File: src/rtl/input_conditioner.sv
// Synchronises and debounces pushbuttons (active-low) and slide switches, giving
// clean active-high levels plus single-cycle press/release/change pulses.
module input_conditioner #(
    parameter int DEBOUNCE_CYCLES = 500_000,
    parameter int NUM_KEYS        = 2,
    parameter int NUM_SW          = 10
) (
    input  logic                clock,
    input  logic                reset,
    input  logic [NUM_KEYS-1:0] key_raw,
    input  logic [NUM_SW-1:0]   sw_raw,
    output logic [NUM_KEYS-1:0] key_level,
    output logic [NUM_KEYS-1:0] key_press,
    output logic [NUM_KEYS-1:0] key_release,
    output logic [NUM_SW-1:0]   sw_level,
    output logic                sw_change
);
    localparam int N  = NUM_KEYS + NUM_SW;
    localparam int CW = $clog2(DEBOUNCE_CYCLES + 1);
    localparam logic [CW-1:0] CNT_LAST = CW'(DEBOUNCE_CYCLES - 1);
    // Idle value of the synchroniser; XOR with it also turns active-low keys into active-high.
    localparam logic [N-1:0] SYNC_IDLE = {{NUM_SW{1'b0}}, {NUM_KEYS{1'b1}}};

    typedef enum logic {
        STABLE   = 1'b0,
        COUNTING = 1'b1
    } chan_state_t;

    logic [N-1:0]  sync1_q, sync2_q, synced;
    logic [N-1:0]  level_q, level_d, toggle;
    logic [CW-1:0] cnt_q [N];
    logic [CW-1:0] cnt_d [N];
    chan_state_t   state_q [N];
    chan_state_t   state_d [N];

    logic [NUM_KEYS-1:0] press_q, release_q;
    logic                change_q;

    assign synced = sync2_q ^ SYNC_IDLE;

    always_ff @(posedge clock or posedge reset) begin
        if (reset) begin
            sync1_q <= SYNC_IDLE;
            sync2_q <= SYNC_IDLE;
        end else begin
            sync1_q <= {sw_raw, key_raw};
            sync2_q <= sync1_q;
        end
    end

    always_ff @(posedge clock or posedge reset) begin
        if (reset) begin
            level_q   <= '0;
            press_q   <= '0;
            release_q <= '0;
            change_q  <= 1'b0;
            for (int i = 0; i < N; i++) begin
                cnt_q[i]   <= '0;
                state_q[i] <= STABLE;
            end
        end else begin
            level_q   <= level_d;
            press_q   <= toggle[NUM_KEYS-1:0] & level_d[NUM_KEYS-1:0];
            release_q <= toggle[NUM_KEYS-1:0] & ~level_d[NUM_KEYS-1:0];
            change_q  <= |toggle[N-1:NUM_KEYS];
            for (int i = 0; i < N; i++) begin
                cnt_q[i]   <= cnt_d[i];
                state_q[i] <= state_d[i];
            end
        end
    end

    always_comb begin
        logic [CW-1:0] cur;
        level_d = level_q;
        cur     = '0;
        for (int i = 0; i < N; i++) begin
            state_d[i] = state_q[i];
            cnt_d[i]   = cnt_q[i];
            // The counter is held at zero while STABLE, so only trust it while COUNTING.
            cur = (state_q[i] == COUNTING) ? cnt_q[i] : '0;
            if (synced[i] == level_q[i]) begin
                cnt_d[i]   = '0;
                state_d[i] = STABLE;
            end else if (cur == CNT_LAST) begin
                level_d[i] = ~level_q[i];
                cnt_d[i]   = '0;
                state_d[i] = STABLE;
            end else begin
                cnt_d[i]   = cur + 1'b1;
                state_d[i] = COUNTING;
            end
        end
    end

    assign toggle      = level_d ^ level_q;
    assign key_level   = level_q[NUM_KEYS-1:0];
    assign sw_level    = level_q[N-1:NUM_KEYS];
    assign key_press   = press_q;
    assign key_release = release_q;
    assign sw_change   = change_q;

endmodule
File: config.mk
export PLATFORM = ihp-sg13g2
export DESIGN_NAME = input_conditioner
export DESIGN_NICKNAME = d
export VERILOG_FILES = /design/src/rtl/input_conditioner.sv
export SDC_FILE = /design/constraint.sdc
export NUM_CORES = 1
export LEC_CHECK = 0
export BUFFER_PORTS_ARGS = -buffer_cell sg13g2_buf_4
export CAP_MARGIN = 20
export CORE_MARGIN = 22
export CORE_UTILIZATION = 35
export DETAILED_ROUTE_END_ITERATION = 7
export HOLD_SLACK_MARGIN = 0.08
export PLACE_DENSITY = 0.56
export SLEW_MARGIN = 20
export SYNTH_ARGS = -nofsm -noshare
export SYNTH_HDL_FRONTEND = slang
export SYNTH_SLANG_ARGS = --single-unit
File: constraint.sdc
create_clock -name clock -period 16.5 [get_ports clock]
set_clock_uncertainty 0.1 [all_clocks]
set_input_delay 2.475 -clock clock [delete_from_list [all_inputs] [get_ports clock]]
set_output_delay 2.475 -clock clock [all_outputs]
set_load 0.1 [all_outputs]
==> out/summary.json, run 1 <==
{
  "outcome": "complete, no violations",
  "netlist.area_leader.share_pct": 55.7,
  "synth_seq_area_share_pct": 55.7,
  "insertion_delay_ps": 310,
  "cp_data_arrival_time_ps": 4020,
  "crit_fanout": 8,
  "path_class": "primary input to asynchronous set/reset pin",
  "syn_avg_cell_area_um2": 17.9,
  "antenna_found_initial": 0,
  "detailroute.wirelength.metal3_um": 15500,
  "clkTransAtPathRegs_ps": 20,
  "coreArea_um2": 70200,
  "avgViaCountPerCell": 6.32,
  "routabilityCongestion": 0.467,
  "leakage_nw": 2830,
  "gr-usage-all-layers_pct": 4.85,
  "synthTopCellsByArea": "dfrbpq_1 (56%), xor2_1 (7.0%), nor2_1 (6.6%)",
  "max-slew-margin-rel_pct": 81.0,
  "clk_root_buffer_cell": "buf_8",
  "cp-end-kind": "asynchronous set/reset pin",
  "timing.setup.tns_ps": 0,
  "synth_simple_gate_area_share_pct": 25.6,
  "tritoncts": "built",
  "final_core_util_pct": 38.5,
  "synth_warnings": 1,
  "max_cap_viol_count": 0,
  "setup_repair_after_global_routing_missed_its_margin": "no",
  "count_of_distinct_cell_types_in_the_synthesized_netlist": 32,
  "die_area_um2": 96000,
  "remaining_drc_errors": 0,
  "starting_density_of_the_core_pct": 35.2,
  "finish.net_count": 1457,
  "worstSetupStartpointType": "primary input",
  "route.vias.total": 9139,
  "postSynthNetCount": 1392,
  "cts-buffers-inserted": 45,
  "cts.repair_timing.setup_buffer_count": 0,
  "first_global_vias": 9733,
  "fin_total_pwr_w": 0.00156,
  "vdd_drop_max_uv": 1060,
  "class_of_the_tightest_hold_or_removal_check": "flop to flop",
  "yosys.cell_count.top_type": "dfrbpq_1",
  "cts.hold.buffers_added": 0,
  "synthMuxAreaShare_pct": 1.47,
  "post_drt_wl_per_cell_um": 24.3,
  "synth_compound_area_share_pct": 1.14,
  "synth_comb_area_leader": "simple AND/OR/NAND/NOR gates",
  "yosysTopAreaCell": "dfrbpq_1",
  "firstDrtPassIters": 4,
  "die_x_um": 310,
  "final_hold_viol_count": 0,
  "grt_start_max_net_pins": 9,
  "globalRoute.totalOverflow": 0,
  "detail_route.iter0.violations": 360,
  "post_cts.resized_instances": 0,
  "detailed_place_hpwl_um": 25500,
  "die_span_in_y_um": 310,
  "floorplan.io_pins": 31,
  "syn_area_um2": 24700,
  "postRouteAntennaNets": 0,
  "cts_max_level": 3,
  "synth_flop_cell": "dfrbpq_1",
  "xor_xnor_cell_area_share_of_the_yosys_netlist_pct": 12.2,
  "fanout_violations": 0,
  "antenna_cells": 0,
  "wl_metal4_um": 193,
  "syn_inst": 1378,
  "fmaxAchievable_mhz": 251,
  "finalCritPeriodShare_pct": 24.2,
  "drive_gt1_share_pct": 6.43,
  "clock_sinks": 281,
  "final.min_clock_period_ps": 3990,
  "timing_worst_slew_pin_value_ps": 476,
  "buffer_ports.inserted": 30,
  "critPathRequiredTime_ps": 16530,
  "clk_path_buf_depth": 3,
  "ys_ff_latch": 281,
  "layout-area-overhead-vs-synth_pct": 9.33,
  "count_of_final_setup_violators": 0,
  "powerDensity_nw_per_um2": 57.8,
  "route.layer.metal2.wl_um": 19400,
  "tapCellCount": 0,
  "final-max-slew-violation-count": 0,
  "global_route_wire_length_before_repair_um": 59000,
  "synth_top_cells_by_count": "dfrbpq_1 (281), nor2_1 (226), nand2_1 (125), xor2_1 (120), nand4_1 (90)",
  "route.final.wire_length_um": 35100,
  "placement_rows": 70
}
[state kept, by name, summed over array words and instances, names as in the netlist]
register	count
sync2_q	12
state_q	12
cnt_q	228
key_release	2
level_q	12
sw_change	1
sync1_q	12
key_press	2
[stage by stage]
stage	cells	setup WS [ps]	cell area, µm²	hold WS, ps
2_1_floorplan	1378	8970	24700	83.6
3_3_place_gp	1396	12130	25000	85.1
3_5_place_dp	1396	12110	25000	84.2
4_1_cts	1447	12460	27000	89.6
5_1_grt	1447	12330	27000	95.5
6_report	1447	12510	27000	88.0
[worst max-delay path, cell delays in order]
cell,delay [ps]
buf_4,60
inv_1,120
buf_1,200
buf_1,200
buf_1,230
buf_1,240
buf_1,250
buf_1,250
[power breakdown]
group          switching, W  internal (W)
clock              0.000200      0.000400
sequential       0.00000563      0.000927
combinational     0.0000186    0.00000762
total              0.000225       0.00133
[logic make-up after synthesis]
family	after synthesis
AND/OR/NAND/NOR	707
AO/OA/AOI/OAI	30
flip-flops	281
buffers and inverters	132
XOR/XNOR	208
multiplexers	20
[placed cells by master (no fill, tap or decap), types with 2 or more instances in the layout]
cell and n:
nor4_2 9, xor2_1 120, xnor2_1 88, or4_1 3, nand2b_1 17, and4_1 24, nor2b_1 15, inv_1 58
nor2_1 226, buf_1 63, dfrbpq_1 281, buf_4 30, nor3_2 3, buf_8 9, nand2_1 125, or2_1 7
buf_16 41, a21oi_1 21, nand3b_1 6, and2_1 39, or3_1 2, mux2_1 20, nand4_1 90, o21ai_1 6
nor4_1 28, nand3_1 70, and3_1 5, nor3_1 37
[routing by layer]
| layer | global-route usage, % | vias up | part of all wire (%) |
|---|---|---|---|
| Metal1 | - | 4952 | - |
| Metal2 | 12.1 | 4145 | 55 |
| Metal3 | 7.74 | 42 | 44 |
| Metal4 | 0 | 0 | 0.55 |
| Metal5 | 0 | - | 0 |
[layout make-up]
type                       count  area (µm²)
fill                        4311       43200
sequential                   281       13800
multi-input combinational    965        9990
clock buffer                  50        2070
timing repair buffer          93         893
inverter                      57         310
clock inverter                 1        5.44
[path summary, 6_finish.rpt]
| path | startpoint | to | slack, ps | cells past startpoint |
|---|---|---|---|---|
| max | reset | cnt_q[149] | 12510 | 8 |
| min | sync1_q[11] | sync2_q[11] | 90 | 0 |
| max reg2reg | state_q[9] | cnt_q[187] | 14760 | 6 |
| min reg2reg | sync1_q[11] | sync2_q[11] | 90 | 0 |
| max in group clock | level_q[0] | key_level[0] | 13170 | 1 |
| min in group asynchronous | reset | cnt_q[60] | 2390 | 2 |
No activity file was read; power rests on OpenSTA's default activity.
==> run 2, diff against run 1 <==
Settings changed: PLACE_DENSITY 0.56 to 0.58.
Clock period 16.5 ns to 3.5 ns, I/O delays scaled along.
==> run 2 against run 1 <==
Power rose to 4.7 times the previous value. Sequential share of layout area about the same. Sequential power rose to 4.7 times the previous value. Flip-flop and latch count unchanged. Via count down 1.8%. Utilization about the same. Critical path depth down 2. Global-route usage down 0.15 points. Register-to-register slack worse by 13000 ps. First-iteration DRC count down 2.2%. Largest cell class unchanged.
==> out/summary.json, run 2 (synthesized netlist as in run 1, its figures left out) <==
{
  "max_cap_viol_count": 0,
  "globalRoute.totalOverflow": 0,
  "final-max-slew-violation-count": 0,
  "tapCellCount": 0,
  "class_of_the_tightest_hold_or_removal_check": "flop to flop",
  "cp_data_arrival_time_ps": 1730,
  "finish.net_count": 1460,
  "antenna_found_initial": 0,
  "die_span_in_y_um": 310,
  "layout_commonest_cell": "dfrbpq_1",
  "fin_total_pwr_w": 0.00734,
  "first_global_vias": 9404,
  "route.vias.total": 8970,
  "drive_gt1_share_pct": 6.55,
  "postRouteAntennaNets": 0,
  "die_area_um2": 96000,
  "stdcell_area_um2": 27100,
  "timing_worst_slew_pin_value_ps": 449,
  "finalCritPeriodShare_pct": 47.4,
  "global_route_wire_length_before_repair_um": 57300,
  "fanout_violations": 0,
  "timing.setup.tns_ps": 0,
  "powerDensity_nw_per_um2": 271,
  "leakage_nw": 2840,
  "critPathRequiredTime_ps": 3570,
  "tritoncts": "built",
  "cp-end-kind": "flop",
  "floorplan.io_pins": 31,
  "avgViaCountPerCell": 6.19,
  "antenna_cells": 0,
  "detailed_place_hpwl_um": 25200,
  "layout-area-overhead-vs-synth_pct": 9.43,
  "largest-register": "cnt_q",
  "route.final.wire_length_um": 34500,
  "coreArea_um2": 70200,
  "dpl_worst_slack_ps": 1660,
  "crit_fanout": 7,
  "post_cts.resized_instances": 0,
  "routabilityCongestion": 0.466,
  "final_hold_viol_count": 0,
  "insertion_delay_ps": 310,
  "remaining_drc_errors": 0,
  "post_dp_cell_area_um2": 25000,
  "gr-usage-all-layers_pct": 4.70,
  "cts-buffers-inserted": 45,
  "die_x_um": 310,
  "vdd_drop_max_uv": 3920,
  "largest_reg_flops": 228,
  "max-slew-margin-rel_pct": 82.1,
  "layout_setup_ws_ps": 1840,
  "detail_route.iter0.violations": 352,
  "fmaxAchievable_mhz": 602,
  "clkTransAtPathRegs_ps": 30,
  "reg2reg_slack_ps": 1840,
  "firstDrtPassIters": 4,
  "final_core_util_pct": 38.5,
  "cts.repair_timing.setup_buffer_count": 0,
  "outcome": "complete, no violations",
  "cts.hold.buffers_added": 0,
  "setup_repair_after_global_routing_missed_its_margin": "no",
  "path_class": "flop to flop",
  "layout_common_cells": "dfrbpq_1 (281), nor2_1 (226), nand2_1 (125), xor2_1 (120), nand4_1 (90)",
  "worstSetupStartpointType": "flop",
  "post_drt_wl_per_cell_um": 23.8,
  "clk_path_buf_depth": 3,
  "cts_max_level": 3,
  "grt_start_max_net_pins": 9,
  "clk_root_buffer_cell": "buf_8",
  "final.min_clock_period_ps": 1660,
  "count_of_final_setup_violators": 0,
  "placement_rows": 70,
  "clock_sinks": 281,
  "buffer_ports.inserted": 30,
  "starting_density_of_the_core_pct": 35.2
}
==> run 2: changes by cell type in the layout (fill, tap and decap cells not counted), sizes merged <==
cell / before / now
buf: 143 / 146
==> run 2: worst paths after layout <==
kind / depth (start not counted) / startpoint / end
max in group asynchronous: 6 / reset / level_q[3]
hold reg to reg: 0 / sync1_q[11] / sync2_q[11]
hold / removal: 0 / sync1_q[11] / sync2_q[11]
setup reg to reg: 6 / state_q[9] / cnt_q[183]
setup / recovery: 6 / state_q[9] / cnt_q[183]
min in group asynchronous: 2 / reset / cnt_q[111]
==> run 2: worst max-delay path: stages, from the launching register on <==
cell	delay [ps]
dfrbpq_1	240
nand4_1	210
nor4_1	430
buf_1	240
nand3_1	120
xor2_1	110
nor2_1	60
==> run 2: layout make-up <==
| type | instances | area (µm²) |
|---|---|---|
| clock inverter | 1 | 5.44 |
| clock buffer | 50 | 2070 |
| inverter | 57 | 312 |
| fill | 4249 | 43200 |
| sequential | 281 | 13800 |
| timing repair buffer | 96 | 916 |
| multi-input combinational | 965 | 9990 |
==> run 2: power breakdown <==
part | internal, W | switching (W)
sequential | 0.00437 | 0.0000261
clock | 0.00188 | 0.000932
combinational | 0.0000366 | 0.0000878
total | 0.00629 | 0.00105
==> run 2: stage by stage <==
| step | cells | hold WS (ps) |
|---|---|---|
| global placement | 1399 | 84.2 |
| floorplan | 1378 | 83.6 |
| finish | 1450 | 85.1 |
| CTS | 1450 | 91.2 |
| global route | 1450 | 90.1 |
| detailed placement | 1399 | 84.2 |
==> run 2: layer usage <==
metal   wire, µm  vias to the layer above  part of all wire (%)  global-route usage [%]
Metal1         -                     4956                     -                       -
Metal2     19700                     3949                    57                    12.0
Metal3     14500                       65                    42                    7.29
Metal4       253                        0                  0.73                       0
Metal5         0                        -                     0                       0
==> run 3, diff against run 2 <==
Settings changed: PLACE_DENSITY 0.58 to 0.56.
Clock period 3.5 ns to 1.58 ns, I/O delays scaled along.
==> run 3 against run 2 <==
Largest power group unchanged. Critical path depth grew 1. Sequential share of layout area is 1.2 points lower. Global-route usage increased by 0.12 points. First-iteration DRC count decreased by 14%. Worst setup slack worse by 1700 ps. Hold slack improved by 3.8 ps. Clock-buffer cell count unchanged. Flip-flop and latch count unchanged. Routed wire length increased by 2.2%. Power is 120% higher.
==> out/summary.json, run 3 (synthesized netlist as in run 1, its figures left out) <==
{
  "outcome": "complete, no violations",
  "die_span_in_y_um": 310,
  "antenna_cells": 0,
  "gr-usage-all-layers_pct": 4.82,
  "max_cap_viol_count": 0,
  "final-max-slew-violation-count": 0,
  "class_of_the_tightest_hold_or_removal_check": "flop to flop",
  "final_core_util_pct": 39.5,
  "first_global_vias": 9754,
  "layout_common_cells": "dfrbpq_1 (281), nor2_1 (226), nand2_1 (125), xor2_1 (120), buf_1 (98)",
  "clkTransAtPathRegs_ps": 30,
  "largest-register": "cnt_q",
  "starting_density_of_the_core_pct": 35.2,
  "final_hold_viol_count": 0,
  "cp_slowest_cell": "dfrbpq_1",
  "timing_worst_slew_pin_value_ps": 394,
  "floorplan.io_pins": 31,
  "layout-area-overhead-vs-synth_pct": 12.1,
  "coreArea_um2": 70200,
  "grt_start_max_net_pins": 9,
  "fanout_violations": 0,
  "die_x_um": 310,
  "route.vias.total": 9283,
  "finalCritPeriodShare_pct": 89.7,
  "remaining_drc_errors": 0,
  "tritoncts": "built",
  "route.final.wire_length_um": 35300,
  "final.min_clock_period_ps": 1420,
  "vdd_drop_max_uv": 28300,
  "max-slew-margin-rel_pct": 84.3,
  "detailed_place_hpwl_um": 25600,
  "finish.net_count": 1522,
  "cp_cell_sequence": "buf_2 -> nand4_1 -> nor4_2 -> buf_1 -> nand3b_1 -> xnor2_1 -> nor2_1",
  "filler_cell_count": 4273,
  "post_drt_wl_per_cell_um": 23.3,
  "placement_rows": 70,
  "cts_max_level": 3,
  "firstDrtPassIters": 4,
  "fmaxAchievable_mhz": 705,
  "detail_route.iter0.violations": 304,
  "dpl_worst_slack_ps": 155,
  "setup_repair_after_global_routing_missed_its_margin": "no",
  "post_dp_cell_area_um2": 25400,
  "drive_gt1_share_pct": 7.41,
  "globalRoute.totalOverflow": 0,
  "global_route_wire_length_before_repair_um": 59000,
  "stdcell_area_um2": 27700,
  "leakage_nw": 2800,
  "largest_reg_flops": 228,
  "layout_setup_ws_ps": 162,
  "timing.critical_path.slowest_cell_delay_ps": 240,
  "routabilityCongestion": 0.468,
  "powerDensity_nw_per_um2": 589,
  "buffer_ports.inserted": 30,
  "crit_fanout": 7,
  "cts-buffers-inserted": 45,
  "timing.setup.tns_ps": 0,
  "antenna_found_initial": 0,
  "clk_root_buffer_cell": "buf_8",
  "tapCellCount": 0,
  "postRouteAntennaNets": 0,
  "layout_commonest_cell": "dfrbpq_1",
  "critPathRequiredTime_ps": 1660,
  "cp_data_arrival_time_ps": 1490,
  "clock_sinks": 281,
  "path_class": "flop to flop",
  "insertion_delay_ps": 310,
  "cp-end-kind": "flop",
  "clk_path_buf_depth": 3,
  "worstSetupStartpointType": "flop",
  "avgViaCountPerCell": 6.14,
  "timing.critical_path.max_delay_family": "simple AND/OR/NAND/NOR gates",
  "die_area_um2": 96000,
  "critical_path.n_buffers_inverters": 2,
  "count_of_final_setup_violators": 0
}
run 3: what timing repair did:
action	4_1_cts	5_1_grt
hold buffers	13	0
hold endpoints to repair	13	0
resized for setup	0	1
setup buffers	0	0
setup endpoints to repair	0	2
run 3: final timing paths:
kind / from / end / slack, ps / depth (start not counted)
hold reg to reg: sync1_q[7] / sync2_q[7] / 90 / 0
setup / recovery: state_q[7] / cnt_q[151] / 160 / 7
setup reg to reg: state_q[7] / cnt_q[151] / 160 / 7
min in group asynchronous: reset / state_q[2] / 450 / 3
max in group asynchronous: reset / cnt_q[178] / 390 / 5
hold / removal: sync1_q[7] / sync2_q[7] / 90 / 0
run 3: metal layers:
metal	global-route usage [%]	routed length [µm]	vias up	share of wire, %
Metal1	-	-	5083	-
Metal2	11.9	19600	4161	55
Metal3	7.77	15500	39	44
Metal4	0	186	0	0.53
Metal5	0	0	-	0
run 3: cell type report:
| class | count | area (µm²) | area share, % |
|---|---|---|---|
| clock buffers | 50 | 2070 | 7.47 |
| multi-input cells | 965 | 10000 | 36.1 |
| flip-flops and latches | 281 | 13800 | 49.7 |
| clock inverters | 1 | 5.44 | 0.0196 |
| repair buffers | 158 | 1560 | 5.62 |
| inverters | 57 | 323 | 1.16 |
run 3: metrics by stage:
step | power [W] | hold WS (ps) | instances
2_1_floorplan | 0.0100 | 83.6 | 1378
3_3_place_gp | 0.0101 | 84.1 | 1448
3_5_place_dp | 0.0101 | 84.2 | 1448
4_1_cts | 0.0164 | 88.3 | 1512
5_1_grt | 0.0167 | 93.3 | 1512
6_report | 0.0163 | 88.8 | 1512
run 3: report_power, final:
| group | internal, W | total [W] | switching, W |
|---|---|---|---|
| Sequential | 0.00969 | 0.00974 | 0.0000584 |
| Combinational | 0.000115 | 0.000322 | 0.000207 |
| Clock | 0.00417 | 0.00627 | 0.00210 |
